$ cat src/rtl/ram_fifo_ctrl_if.sv
// rtl/ram_fifo_ctrl_if.sv - push/pop handshake and RAM port bundle for ram_fifo_ctrl
//
// Purpose: groups every non-clock/reset signal of ram_fifo_ctrl.
//   slave  modport : the controller itself.
//   master modport : the surrounding logic (push source, pop sink and the RAM).
// Signals:
//   wr_valid/wr_data/wr_ready : push port
//   rd_valid/rd_data/rd_ready : pop port (rd_data is the FIFO head)
//   count/full/empty          : occupancy status
//   ram_we/ram_addr/ram_wdata : controller -> single-port RAM
//   ram_rdata                 : RAM -> controller, registered one cycle after addr
interface ram_fifo_ctrl_if #(
  parameter int DATA_WIDTH = 8,
  parameter int ADDR_WIDTH = 7
);
  logic                  wr_valid;
  logic [DATA_WIDTH-1:0] wr_data;
  logic                  wr_ready;
  logic                  rd_valid;
  logic [DATA_WIDTH-1:0] rd_data;
  logic                  rd_ready;
  logic [ADDR_WIDTH:0]   count;
  logic                  full;
  logic                  empty;
  logic                  ram_we;
  logic [ADDR_WIDTH-1:0] ram_addr;
  logic [DATA_WIDTH-1:0] ram_wdata;
  logic [DATA_WIDTH-1:0] ram_rdata;

  modport slave (
    input  wr_valid, wr_data, rd_ready, ram_rdata,
    output wr_ready, rd_valid, rd_data, count, full, empty,
    output ram_we, ram_addr, ram_wdata
  );

  modport master (
    output wr_valid, wr_data, rd_ready, ram_rdata,
    input  wr_ready, rd_valid, rd_data, count, full, empty,
    input  ram_we, ram_addr, ram_wdata
  );
endinterface

$ cat src/rtl/ram_fifo_ctrl.sv
// rtl/ram_fifo_ctrl.sv - FIFO controller in front of a single-port synchronous RAM
//
// Purpose: turns a single-port RAM (shared address, write on posedge when we=1,
// read data registered one cycle after the address) into a FIFO with
// valid/ready push and pop ports. One RAM access per cycle; a pending read
// always wins the port over a write. Read data lands in a one-entry output
// register that drives the pop port.
// Ports:
//   clk   : clock, all state updates on posedge
//   rst_n : asynchronous active-low reset
//   bus   : ram_fifo_ctrl_if.slave (push, pop, status and RAM port signals)
// Parameters:
//   DATA_WIDTH : word width, must match the RAM
//   ADDR_WIDTH : RAM address width
//   MEM_DEPTH  : RAM words in use, 3 <= MEM_DEPTH <= 2**ADDR_WIDTH (any value)
module ram_fifo_ctrl #(
  parameter int DATA_WIDTH = 8,
  parameter int ADDR_WIDTH = 7,
  parameter int MEM_DEPTH  = 128
) (
  input  logic           clk,
  input  logic           rst_n,
  ram_fifo_ctrl_if.slave bus
);

  localparam logic [ADDR_WIDTH:0]   DEPTH_CNT = (ADDR_WIDTH+1)'(MEM_DEPTH);
  localparam logic [ADDR_WIDTH-1:0] LAST_PTR  = ADDR_WIDTH'(MEM_DEPTH - 1);

  // IDLE: no read outstanding. RD_WAIT: read issued last cycle, RAM data
  // becomes valid this cycle.
  typedef enum logic {
    IDLE    = 1'b0,
    RD_WAIT = 1'b1
  } state_t;

  state_t                state_q,     state_d;
  logic [ADDR_WIDTH-1:0] wr_ptr_q,    wr_ptr_d;
  logic [ADDR_WIDTH-1:0] rd_ptr_q,    rd_ptr_d;
  logic [ADDR_WIDTH:0]   mem_count_q, mem_count_d;
  logic                  out_valid_q, out_valid_d;
  logic [DATA_WIDTH-1:0] out_data_q,  out_data_d;

  logic full;
  logic rd_issue;
  logic wr_ready;
  logic wr_fire;
  logic pop;

  // Pointers wrap explicitly so MEM_DEPTH need not be a power of two.
  function automatic logic [ADDR_WIDTH-1:0] ptr_inc(input logic [ADDR_WIDTH-1:0] p);
    return (p == LAST_PTR) ? '0 : p + ADDR_WIDTH'(1);
  endfunction

  // A read is only launched when the output register is free and no read is
  // already in flight, so at most one word is ever between RAM and rd_data.
  assign full     = (mem_count_q == DEPTH_CNT);
  assign rd_issue = (state_q == IDLE) && !out_valid_q && (mem_count_q != '0);
  assign wr_ready = !full && !rd_issue;
  assign wr_fire  = bus.wr_valid && wr_ready;
  assign pop      = out_valid_q && bus.rd_ready;

  // RAM port: address follows the read pointer only in the issue cycle; the
  // write pointer and write data are presented otherwise, gated by ram_we.
  assign bus.ram_we    = wr_fire;
  assign bus.ram_addr  = rd_issue ? rd_ptr_q : wr_ptr_q;
  assign bus.ram_wdata = bus.wr_data;

  assign bus.wr_ready = wr_ready;
  assign bus.rd_valid = out_valid_q;
  assign bus.rd_data  = out_data_q;
  assign bus.full     = full;
  assign bus.count    = mem_count_q
                      + (ADDR_WIDTH+1)'(state_q == RD_WAIT)
                      + (ADDR_WIDTH+1)'(out_valid_q);
  assign bus.empty    = (bus.count == '0);

  always_ff @(posedge clk or negedge rst_n) begin
    if (!rst_n) begin
      state_q     <= IDLE;
      wr_ptr_q    <= '0;
      rd_ptr_q    <= '0;
      mem_count_q <= '0;
      out_valid_q <= 1'b0;
      out_data_q  <= '0;
    end else begin
      state_q     <= state_d;
      wr_ptr_q    <= wr_ptr_d;
      rd_ptr_q    <= rd_ptr_d;
      mem_count_q <= mem_count_d;
      out_valid_q <= out_valid_d;
      out_data_q  <= out_data_d;
    end
  end

  always_comb begin
    state_d     = state_q;
    wr_ptr_d    = wr_ptr_q;
    rd_ptr_d    = rd_ptr_q;
    mem_count_d = mem_count_q;
    out_valid_d = out_valid_q;
    out_data_d  = out_data_q;

    // Read issue and write are mutually exclusive (wr_ready excludes
    // rd_issue), so mem_count never sees an increment and decrement together.
    if (wr_fire) begin
      wr_ptr_d    = ptr_inc(wr_ptr_q);
      mem_count_d = mem_count_q + (ADDR_WIDTH+1)'(1);
    end

    // Consuming the head just empties the register; rd_data keeps the old
    // word until the next capture.
    if (pop) begin
      out_valid_d = 1'b0;
    end

    unique case (state_q)
      IDLE: begin
        if (rd_issue) begin
          rd_ptr_d    = ptr_inc(rd_ptr_q);
          mem_count_d = mem_count_q - (ADDR_WIDTH+1)'(1);
          state_d     = RD_WAIT;
        end
      end
      RD_WAIT: begin
        // out_valid is necessarily 0 here (issue required it), so capture
        // cannot collide with a pop.
        out_data_d  = bus.ram_rdata;
        out_valid_d = 1'b1;
        state_d     = IDLE;
      end
      default: begin
        state_d = IDLE;
      end
    endcase
  end

endmodule

$ cat src/flat_wrapper.sv
// flat-port wrapper written by rule: the top's interface ports become plain ports
module ram_fifo_ctrl_flat 
#(
  parameter int DATA_WIDTH = 8,
  parameter int ADDR_WIDTH = 7,
  parameter int MEM_DEPTH  = 128
)
  (clk, rst_n, bus_wr_valid, bus_wr_data, bus_rd_ready, bus_ram_rdata, bus_wr_ready, bus_rd_valid, bus_rd_data, bus_count, bus_full, bus_empty, bus_ram_we, bus_ram_addr, bus_ram_wdata);
  ram_fifo_ctrl_if #(.DATA_WIDTH(DATA_WIDTH), .ADDR_WIDTH(ADDR_WIDTH)) bus_i ();
  input  logic clk;
  input  logic rst_n;
  input wire logic [$bits(bus_i.wr_valid)-1:0] bus_wr_valid;
  input wire logic [$bits(bus_i.wr_data)-1:0] bus_wr_data;
  input wire logic [$bits(bus_i.rd_ready)-1:0] bus_rd_ready;
  input wire logic [$bits(bus_i.ram_rdata)-1:0] bus_ram_rdata;
  output wire logic [$bits(bus_i.wr_ready)-1:0] bus_wr_ready;
  output wire logic [$bits(bus_i.rd_valid)-1:0] bus_rd_valid;
  output wire logic [$bits(bus_i.rd_data)-1:0] bus_rd_data;
  output wire logic [$bits(bus_i.count)-1:0] bus_count;
  output wire logic [$bits(bus_i.full)-1:0] bus_full;
  output wire logic [$bits(bus_i.empty)-1:0] bus_empty;
  output wire logic [$bits(bus_i.ram_we)-1:0] bus_ram_we;
  output wire logic [$bits(bus_i.ram_addr)-1:0] bus_ram_addr;
  output wire logic [$bits(bus_i.ram_wdata)-1:0] bus_ram_wdata;
  assign bus_i.wr_valid = bus_wr_valid;
  assign bus_i.wr_data = bus_wr_data;
  assign bus_i.rd_ready = bus_rd_ready;
  assign bus_i.ram_rdata = bus_ram_rdata;
  assign bus_wr_ready = bus_i.wr_ready;
  assign bus_rd_valid = bus_i.rd_valid;
  assign bus_rd_data = bus_i.rd_data;
  assign bus_count = bus_i.count;
  assign bus_full = bus_i.full;
  assign bus_empty = bus_i.empty;
  assign bus_ram_we = bus_i.ram_we;
  assign bus_ram_addr = bus_i.ram_addr;
  assign bus_ram_wdata = bus_i.ram_wdata;
  ram_fifo_ctrl #(.DATA_WIDTH(DATA_WIDTH), .ADDR_WIDTH(ADDR_WIDTH), .MEM_DEPTH(MEM_DEPTH)) u_core (.clk(clk), .rst_n(rst_n), .bus(bus_i));
endmodule
$ cat config.mk
export PLATFORM = ihp-sg13g2
export DESIGN_NAME = ram_fifo_ctrl_flat
export DESIGN_NICKNAME = d
export VERILOG_FILES = /design/src/rtl/ram_fifo_ctrl_if.sv /design/src/rtl/ram_fifo_ctrl.sv /design/src/flat_wrapper.sv
export SDC_FILE = /design/constraint.sdc
export NUM_CORES = 1
export LEC_CHECK = 0
export BUFFER_PORTS_ARGS = -buffer_cell sg13g2_buf_1
export CAP_MARGIN = 5
export CELL_PAD_IN_SITES_DETAIL_PLACEMENT = 1
export CELL_PAD_IN_SITES_GLOBAL_PLACEMENT = 1
export CORE_MARGIN = 20
export CORE_UTILIZATION = 45
export DETAILED_ROUTE_END_ITERATION = 10
export HOLD_SLACK_MARGIN = 0.12
export PLACE_DENSITY = 0.84
export SYNTH_ARGS = -nofsm -noshare
export SYNTH_HDL_FRONTEND = slang
export SYNTH_SLANG_ARGS = --single-unit
$ cat constraint.sdc
create_clock -name clk -period 3.85 [get_ports clk]
set_input_delay 1.155 -clock clk [delete_from_list [all_inputs] [get_ports clk]]
set_output_delay 1.155 -clock clk [all_outputs]
set_load 0.01 [all_outputs]
==> out/metrics.yaml, run 1 <==
via_per_inst: 6.248
tightest_slew_ps: 353.8
peakVddDrop_uv: 5054
fmax_mhz: 356.0
synthesis.area_sq_um: 3329
grt_use_total_pct: 5.447
die_area_sq_um: 15880
ys_warn_count: 1
slew-limit-headroom_pct: 85.89
cp_max_fo: 8
final_antenna_net_count: 0
drc: 0
grt_pass1_vias: 1434
crit_chain: "buf_1 -> nand3_1 -> inv_1 -> buf_1"
critical_path.startpoint_type: "input port"
clockRootBuffer: "buf_4"
fillers: 486
rr_worst_depth: 6
switchingPower_mw: 0.4576
crit_buf_inv: 3
tritoncts: "done"
dr.pass1.iters: 4
vias: 1362
worst_path_max_delay_cell: "buf_1"
p_comb_share_pct: 37.4
cp_common_cell: "buf_1"
rsz0062_at_grt: "no"
cts_resized: 0
ys_ff_latch: 32
finalHoldViolations: 0
worst-path-stages: 4
period_share_pct: 72.97
num_rows: 22
setup_viol: 0
nWellTaps: 0
die_h_um: 126.0
final_common_cell: "buf_1"
arrival_ps: 1650
ys_seq_area_share_pct: 47.09
holdPathStages: 1
syn_nets: 196
dp_hpwl_um: 4634
cap_viol_max_count: 0
worstSetupEndpointType: "primary output"
cts_sinks: 32
synth_flop_cell: "dfrbpq_1"
layout-drive-gt1-share_pct: 7.798
drt_iter0_drc: 30
hold-worst-slack_ps: 276.1
yosysUniqueCellTypes: 34
fp.dieW_um: 126.0
period_needed_ps: 2809
diodes: 0
start_util_pct: 46.86
placed_cells: 209
p_clk_share_pct: 11.0
layout.nets: 240
drv_fanout: 0
clk_path_buf_depth: 2
crit_required_ps: 2690
hp-class: "reg2reg"
p_int_mw: 1.017
status: "finished clean"
fin_skew_ps: 6.472
routed_wl_um: 5894
clk_latency_ps: 230
avgSynthCellArea_sq_um: 18.92
p_leak_nw: 215.2
ctsHoldBuffers: 0
ctsHtreeMaxLevel: 3
routedWlPerCell_um: 27.04
grt_max_degree: 9
postCtsSetupRepairBufs: 0
crit_family: "buffers and inverters"
io_buffers: 39
p_per_area_nw_per_um2: 412.0
slew_violations: 0
antenna_found_initial: 0
cp_slowest_stage_delay_ps: 150
pwr-share-seq_pct: 51.7
final_cells: 218
cts_buffers: 9
path_clk_slew_ps: 40
worstSetupPathType: "in2out"
gp_congestion: 0.4862
layout_common_cells: "buf_1, dfrbpq_1, xnor2_1"
grt_overflow_total: 0
swShare_pct: 31.03
grt_pass1_wl_um: 9259
synth_cells: 176
syn_to_final_growth_pct: 7.520
tns_ps: 0
ios: 56
core_area_sq_um: 7105
==> cells in the mapped netlist, types with 2 or more instances <==
master | instances | area share, %
a22oi_1 | 4 | 1.3
nor2_1 | 7 | 1.5
nand4_1 | 4 | 1.3
buf_1 | 10 | 2.2
nor4_1 | 3 | 0.98
a21oi_2 | 2 | 0.87
buf_8 | 4 | 2.8
o21ai_1 | 3 | 0.82
a21oi_1 | 4 | 1.1
inv_1 | 7 | 1.1
nand2b_1 | 3 | 0.82
dfrbpq_1 | 32 | 47
and3_1 | 5 | 1.9
xnor2_1 | 20 | 8.7
nor3_1 | 6 | 1.6
and2_1 | 3 | 0.82
a21o_1 | 2 | 0.76
mux2_1 | 15 | 8.2
nand2_1 | 8 | 1.7
nor4_2 | 2 | 1.3
a221oi_1 | 2 | 0.87
buf_4 | 2 | 0.87
nand3_1 | 9 | 2.5
xor2_1 | 9 | 3.9
==> metrics by stage <==
| step | instance area [sq um] | utilization [%] | power, mW | worst slack (ps) |
|---|---|---|---|---|
| 6_report | 3580 | 50.38 | 1.475 | 1041 |
| 5_1_grt | 3580 | 50.38 | 1.572 | 987.8 |
| 4_1_cts | 3580 | 50.38 | 1.498 | 1060 |
| 3_5_place_dp | 3449 | 48.54 | 1.334 | 1078 |
| 3_3_place_gp | 3449 | 48.54 | 1.315 | 1116 |
| 2_1_floorplan | 3329 | - | 1.206 | 1387 |
==> worst paths after layout <==
path                            slack [ps]                    end                   from
worst max-delay path                  1040             bus_ram_we           bus_wr_valid
worst min-delay path                   280     u_core.wr_ptr_q[6]     u_core.wr_ptr_q[6]
worst max register to register        2400     u_core.wr_ptr_q[5]  u_core.mem_count_q[1]
worst min register to register         280     u_core.wr_ptr_q[6]     u_core.wr_ptr_q[6]
max in group asynchronous             2160  u_core.bus.rd_data[4]                  rst_n
min in group asynchronous             1190     u_core.rd_ptr_q[1]                  rst_n
==> logic make-up after synthesis <==
group                     share of synthesized area (%)
and+or+nand+nor                                   16.89
DFF                                               47.09
xor gates and xnor gates                          12.64
AOI/OAI and AO/OA                                 5.718
buffers and inverters                             8.883
muxes                                             8.774
==> area by class of cell <==
class                      instances  area, sq um  area share [%]
clock buffer                       9        130.6           3.649
inverter                           8        45.36           1.267
multi-input combinational        118         1466           40.95
sequential                        32         1568           43.79
timing repair buffer              51        370.1           10.34
==> metal layers <==
metal	GRT usage [%]	part of all wire, %	routed length, um
Metal2	15.21	55	3265
Metal3	7.503	41	2402
Metal4	0.08982	3.8	223
Metal5	0	0.051	3
==> state kept, by name, indices dropped and copies added (netlist names) <==
signal,cells
u_core.rd_ptr_q,7
u_core.mem_count_q,8
u_core.state_q,1
u_core.bus.rd_data,8
u_core.bus.rd_valid,1
u_core.wr_ptr_q,7
==> power by group through the flow <==
stage | Sequential, mW | Clock [mW] | Combinational [mW]
6_report | 0.762 | 0.162 | 0.551
2_1_floorplan | 0.738 | 0 | 0.468
5_1_grt | 0.778 | 0.176 | 0.617
4_1_cts | 0.766 | 0.165 | 0.567
3_3_place_gp | 0.766 | 0 | 0.550
3_5_place_dp | 0.770 | 0 | 0.563
No activity file was read; power rests on OpenSTA's default activity.
==> inputs of run 2 (changes only) <==
--- a/config.mk
+++ b/config.mk
@@ -10,10 +10,10 @@
 export CELL_PAD_IN_SITES_DETAIL_PLACEMENT = 1
 export CELL_PAD_IN_SITES_GLOBAL_PLACEMENT = 1
 export CORE_MARGIN = 20
-export CORE_UTILIZATION = 45
+export CORE_UTILIZATION = 38
 export DETAILED_ROUTE_END_ITERATION = 10
 export HOLD_SLACK_MARGIN = 0.12
-export PLACE_DENSITY = 0.84
+export PLACE_DENSITY = 0.75
 export SYNTH_ARGS = -nofsm -noshare
 export SYNTH_HDL_FRONTEND = slang
 export SYNTH_SLANG_ARGS = --single-unit
==> constraint.sdc (replaced) <==
create_clock -name clk -period 2.5 [get_ports clk]
set_input_delay 0.75 -clock clk [delete_from_list [all_inputs] [get_ports clk]]
set_output_delay 0.75 -clock clk [all_outputs]
set_load 0.01 [all_outputs]
==> out/metrics.yaml, run 2 (synthesis results as in run 1) <==
fmax_mhz: 448.8
routed_wl_um: 5956  # was 5894 um
grt_use_total_pct: 4.852  # was 5.447%
fin_area_sq_um: 3596  # was 3580 sq um
cts_buffers: 9  # unchanged
grt_pass1_vias: 1500  # was 1434
gp_congestion: 0.4896  # was 0.4862
rsz0062_at_grt: "no"  # unchanged
rr_worst_depth: 5  # was 6
hp-class: "reg2reg"  # unchanged
holdPathStages: 1  # unchanged
final_antenna_net_count: 0  # unchanged
fin_skew_ps: 4.345  # was 6.472 ps
antenna_found_initial: 0  # unchanged
dp_hpwl_um: 4680  # was 4634 um
ctsHtreeMaxLevel: 3  # unchanged
hp-start: "u_core.wr_ptr_q[6]"  # unchanged
clk_latency_ps: 220  # was 230 ps
drt_iter0_drc: 68  # was 30
cts_sinks: 32  # unchanged
die_area_sq_um: 17850  # was 15880 sq um
final_common_cell: "buf_1"  # unchanged
critical_path.startpoint_type: "register"  # was input port
layout.nets: 242  # was 240
place_area_sq_um: 3466  # was 3449 sq um
cp_max_fo: 8  # unchanged
slew_violations: 0  # unchanged
period_needed_ps: 2228
worstSetupEndpointType: "primary output"  # unchanged
r2r-start: "u_core.mem_count_q[2]"  # was u_core.mem_count_q[1]
arrival_ps: 1480  # was 1650 ps
fp.dieW_um: 133.6  # was 126.0 um
grt_overflow_total: 0  # unchanged
p_per_area_nw_per_um2: 634.2  # was 412.0 nW/um^2
clk_path_buf_depth: 2  # unchanged
layout-drive-gt1-share_pct: 8.182  # was 7.798%
report.power.total_mw: 2.281  # was 1.475 mW
start_util_pct: 39.41  # was 46.86%
worstSetupPathType: "reg2out"  # was in2out
tightest_slew_ps: 410.9  # was 353.8 ps
drv_fanout: 0  # unchanged
die_h_um: 133.6  # was 126.0 um
status: "finished clean"  # unchanged
ios: 56  # unchanged
dp_slack_ps: 509.4  # was 1078 ps
core_area_sq_um: 8448  # was 7105 sq um
num_rows: 24  # was 22
final_core_util_pct: 42.57  # was 50.38%
diodes: 0  # unchanged
crit_path_start: "u_core.mem_count_q[2]"  # was bus_wr_valid
setup_slack_ps: 272.0  # was 1041 ps
setup_viol: 0  # unchanged
crit_required_ps: 1750  # was 2690 ps
period_share_pct: 89.12
r2r_slack_ps: 1180  # was 2400 ps
postCtsSetupRepairBufs: 0  # unchanged
dr.pass1.iters: 4  # unchanged
clockRootBuffer: "buf_4"  # unchanged
io_buffers: 39  # unchanged
grt_pass1_wl_um: 9460  # was 9259 um
syn_to_final_growth_pct: 8.011  # was 7.520%
wl_metal2_um: 3370  # was 3265 um
via_per_inst: 6.114  # was 6.248
grt_max_degree: 9  # unchanged
nWellTaps: 0  # unchanged
dr_wl_metal4_um: 24  # was 223 um
cap_viol_max_count: 0  # unchanged
cts_resized: 0  # unchanged
tritoncts: "done"  # unchanged
wl_metal3_um: 2562  # was 2402 um
tns_ps: 0  # unchanged
routedWlPerCell_um: 27.07  # was 27.04 um
finalHoldViolations: 0  # unchanged
drc: 0  # unchanged
slew-limit-headroom_pct: 83.61  # was 85.89%
layout_common_cells: "buf_1, dfrbpq_1, xnor2_1"  # unchanged
peakVddDrop_uv: 3089  # was 5054 uV
vias: 1345  # was 1362
path_clk_slew_ps: 40  # about the same
p_leak_nw: 297.8  # was 215.2 nW
ctsHoldBuffers: 0  # unchanged
-- run 2: changes by cell type in the layout (fill, tap and decap cells not counted) --
| cell | change |
|---|---|
| buf_2 | +1 |
| buf_1 | +1 |
-- run 2: final timing paths --
path / to
max in group asynchronous: u_core.rd_ptr_q[6]
setup reg to reg: u_core.rd_ptr_q[6]
hold reg to reg: u_core.wr_ptr_q[6]
hold / removal: u_core.wr_ptr_q[6]
setup / recovery: bus_ram_addr[6]
min in group asynchronous: u_core.rd_ptr_q[0]
-- run 2: worst max-delay path, stage by stage (launching register included) --
cell,delay (ps)
dfrbpq_1,260
nor4_2,320
a21oi_2,220
buf_1,190
mux2_1,160
buf_1,90
-- run 2: final cells by class --
class	instances	area, sq um
timing repair buffer	53	386.5
inverter	8	45.36
sequential	32	1568
fill	588	4852
multi-input combinational	118	1466
clock buffer	9	130.6
-- run 2: metrics by stage --
stage | hold WS [ps] | std cells
floorplan | 255.5 | 176
global placement | 273.2 | 211
detailed placement | 283.3 | 211
CTS | 294.1 | 220
global route | 307.6 | 220
finish | 287.4 | 220
-- run 2: report_power, final --
group	internal, mW	switching (mW)
clock network	0.131	0.120
logic	0.415	0.443
registers	1.03	0.146
-- run 2: metal layers --
layer / share of wire (%) / global-route usage [%]
Metal4: 0.40 / 0
Metal2: 57 / 12.56
Metal3: 43 / 7.495
Metal5: 0 / 0
==> inputs of run 3 (changes only) <==
--- a/config.mk
+++ b/config.mk
@@ -10,10 +10,10 @@
 export CELL_PAD_IN_SITES_DETAIL_PLACEMENT = 1
 export CELL_PAD_IN_SITES_GLOBAL_PLACEMENT = 1
 export CORE_MARGIN = 20
-export CORE_UTILIZATION = 38
+export CORE_UTILIZATION = 45
 export DETAILED_ROUTE_END_ITERATION = 10
 export HOLD_SLACK_MARGIN = 0.12
-export PLACE_DENSITY = 0.75
+export PLACE_DENSITY = 0.84
 export SYNTH_ARGS = -nofsm -noshare
 export SYNTH_HDL_FRONTEND = slang
 export SYNTH_SLANG_ARGS = --single-unit
==> constraint.sdc (replaced) <==
create_clock -name clk -period 2.9 [get_ports clk]
set_input_delay 0.87 -clock clk [delete_from_list [all_inputs] [get_ports clk]]
set_output_delay 0.87 -clock clk [all_outputs]
set_load 0.01 [all_outputs]
==> out/metrics.yaml, run 3 (synthesis results as in run 1) <==
status: "finished clean"  # unchanged
start_util_pct: 46.86  # was 39.41%
diodes: 0  # unchanged
layout-drive-gt1-share_pct: 7.798  # was 8.182%
hp-class: "reg2reg"  # unchanged
drt_iter0_drc: 27  # was 68
grt_pass1_wl_um: 9669  # was 9460 um
cap_viol_max_count: 0  # unchanged
peakVddDrop_uv: 3470  # was 3089 uV
routed_wl_um: 6043  # was 5956 um
tritoncts: "done"  # unchanged
via_per_inst: 6.060  # was 6.114
slew_violations: 0  # unchanged
final_cells: 218  # was 220
dr_wl_metal4_um: 86  # was 24 um
grt_overflow_total: 0  # unchanged
core_area_sq_um: 7105  # was 8448 sq um
fin_area_sq_um: 3580  # was 3596 sq um
critical_path.startpoint_type: "register"  # unchanged
gp_congestion: 0.4849  # was 0.4896
clk_latency_ps: 220  # about the same
drc: 0  # unchanged
nWellTaps: 0  # unchanged
cts_resized: 0  # unchanged
cts_sinks: 32  # unchanged
seq_area_sq_um: 1568  # unchanged
ctsHoldBuffers: 0  # unchanged
metal4_usage_pct: 0.08982  # was 0%
dp_slack_ps: 670.9  # was 509.4 ps
wl_metal3_um: 2450  # was 2562 um
report.power.total_mw: 1.965  # was 2.281 mW
wl_metal2_um: 3506  # was 3370 um
tns_ps: 0  # unchanged
ios: 56  # unchanged
place_area_sq_um: 3449  # was 3466 sq um
io_buffers: 39  # unchanged
metal2_usage_pct: 15.27  # was 12.56%
layout.nets: 240  # was 242
hold-worst-slack_ps: 281.0  # was 287.4 ps
fin_skew_ps: 5.296  # was 4.345 ps
grt_use_total_pct: 5.692  # was 4.852%
worstSetupPathType: "reg2out"  # unchanged
antenna_found_initial: 0  # unchanged
crit_required_ps: 2030  # was 1750 ps
dp_hpwl_um: 4698  # was 4680 um
routedWlPerCell_um: 27.72  # was 27.07 um
busiest_layer: "Metal2"  # unchanged
grt_pass1_vias: 1456  # was 1500
arrival_ps: 1580  # was 1480 ps
period_needed_ps: 2451
postCtsSetupRepairBufs: 0  # unchanged
ctsHtreeMaxLevel: 3  # unchanged
path_clk_slew_ps: 40  # about the same
syn_to_final_growth_pct: 7.520  # was 8.011%
final_common_cell: "buf_1"  # unchanged
vias: 1321  # was 1345
rsz0062_at_grt: "no"  # unchanged
die_area_sq_um: 15880  # was 17850 sq um
layout_common_cells: "buf_1, dfrbpq_1, xnor2_1"  # unchanged
grt_max_degree: 9  # unchanged
multi_input_area_sq_um: 1466  # unchanged
fillers: 469  # was 588
final_core_util_pct: 50.38  # was 42.57%
die_h_um: 126.0  # was 133.6 um
cts_buffers: 9  # unchanged
num_rows: 22  # was 24
fmax_mhz: 407.9
finalHoldViolations: 0  # unchanged
use_metal3_pct: 8.315  # was 7.495%
setup_viol: 0  # unchanged
setup_slack_ps: 448.6  # was 272.0 ps
tightest_slew_ps: 363.0  # was 410.9 ps
cp_max_fo: 8  # unchanged
slew-limit-headroom_pct: 85.52  # was 83.61%
worstSetupEndpointType: "primary output"  # unchanged
clk_path_buf_depth: 2  # unchanged
clockRootBuffer: "buf_4"  # unchanged
fp.dieW_um: 126.0  # was 133.6 um
final_antenna_net_count: 0  # unchanged
drv_fanout: 0  # unchanged
p_leak_nw: 218.8  # was 297.8 nW
period_share_pct: 84.53
placed_cells: 209  # was 211
p_per_area_nw_per_um2: 548.9  # was 634.2 nW/um^2
dr.pass1.iters: 4  # unchanged
==> run 3: changes by cell type in the layout (fill, tap and decap cells not counted), sizes merged <==
| cell | before | now |
|---|---|---|
| buf | 62 | 60 |
==> run 3: worst max-delay path, stage by stage (launching register included) <==
cell and delay [ps]:
dfrbpq_1 230, buf_1 160, nor4_2 320, a21oi_2 200, buf_1 180, mux2_1 170, buf_1 110
==> run 3: layout make-up <==
type / count / share of cell area (%)
Clock buffer: 9 / 3.649
Timing Repair Buffer: 51 / 10.34
Sequential cell: 32 / 43.79
Inverter: 8 / 1.267
Multi-Input combinational cell: 118 / 40.95
==> run 3: worst paths after layout <==
check	start	end	slack [ps]	cells past startpoint
worst max-delay path	u_core.mem_count_q[0]	bus_ram_addr[1]	450	6
worst min-delay path	u_core.wr_ptr_q[6]	u_core.wr_ptr_q[6]	280	1
worst max register to register	u_core.mem_count_q[0]	u_core.wr_ptr_q[4]	1410	6
worst min register to register	u_core.wr_ptr_q[6]	u_core.wr_ptr_q[6]	280	1
max in group asynchronous	rst_n	u_core.bus.rd_data[3]	1450	3
min in group asynchronous	rst_n	u_core.rd_ptr_q[0]	920	1
==> run 3: metal layers <==
metal | part of all wire, % | up-vias
Metal1 | - | 710
Metal2 | 58 | 587
Metal3 | 41 | 24
Metal4 | 1.4 | 0
Metal5 | 0 | -
==> run 3: power breakdown <==
part	total, mW	internal (mW)	switching (mW)
Clock	0.217	0.113	0.104
Combinational	0.735	0.353	0.381
Sequential	1.01	0.884	0.129
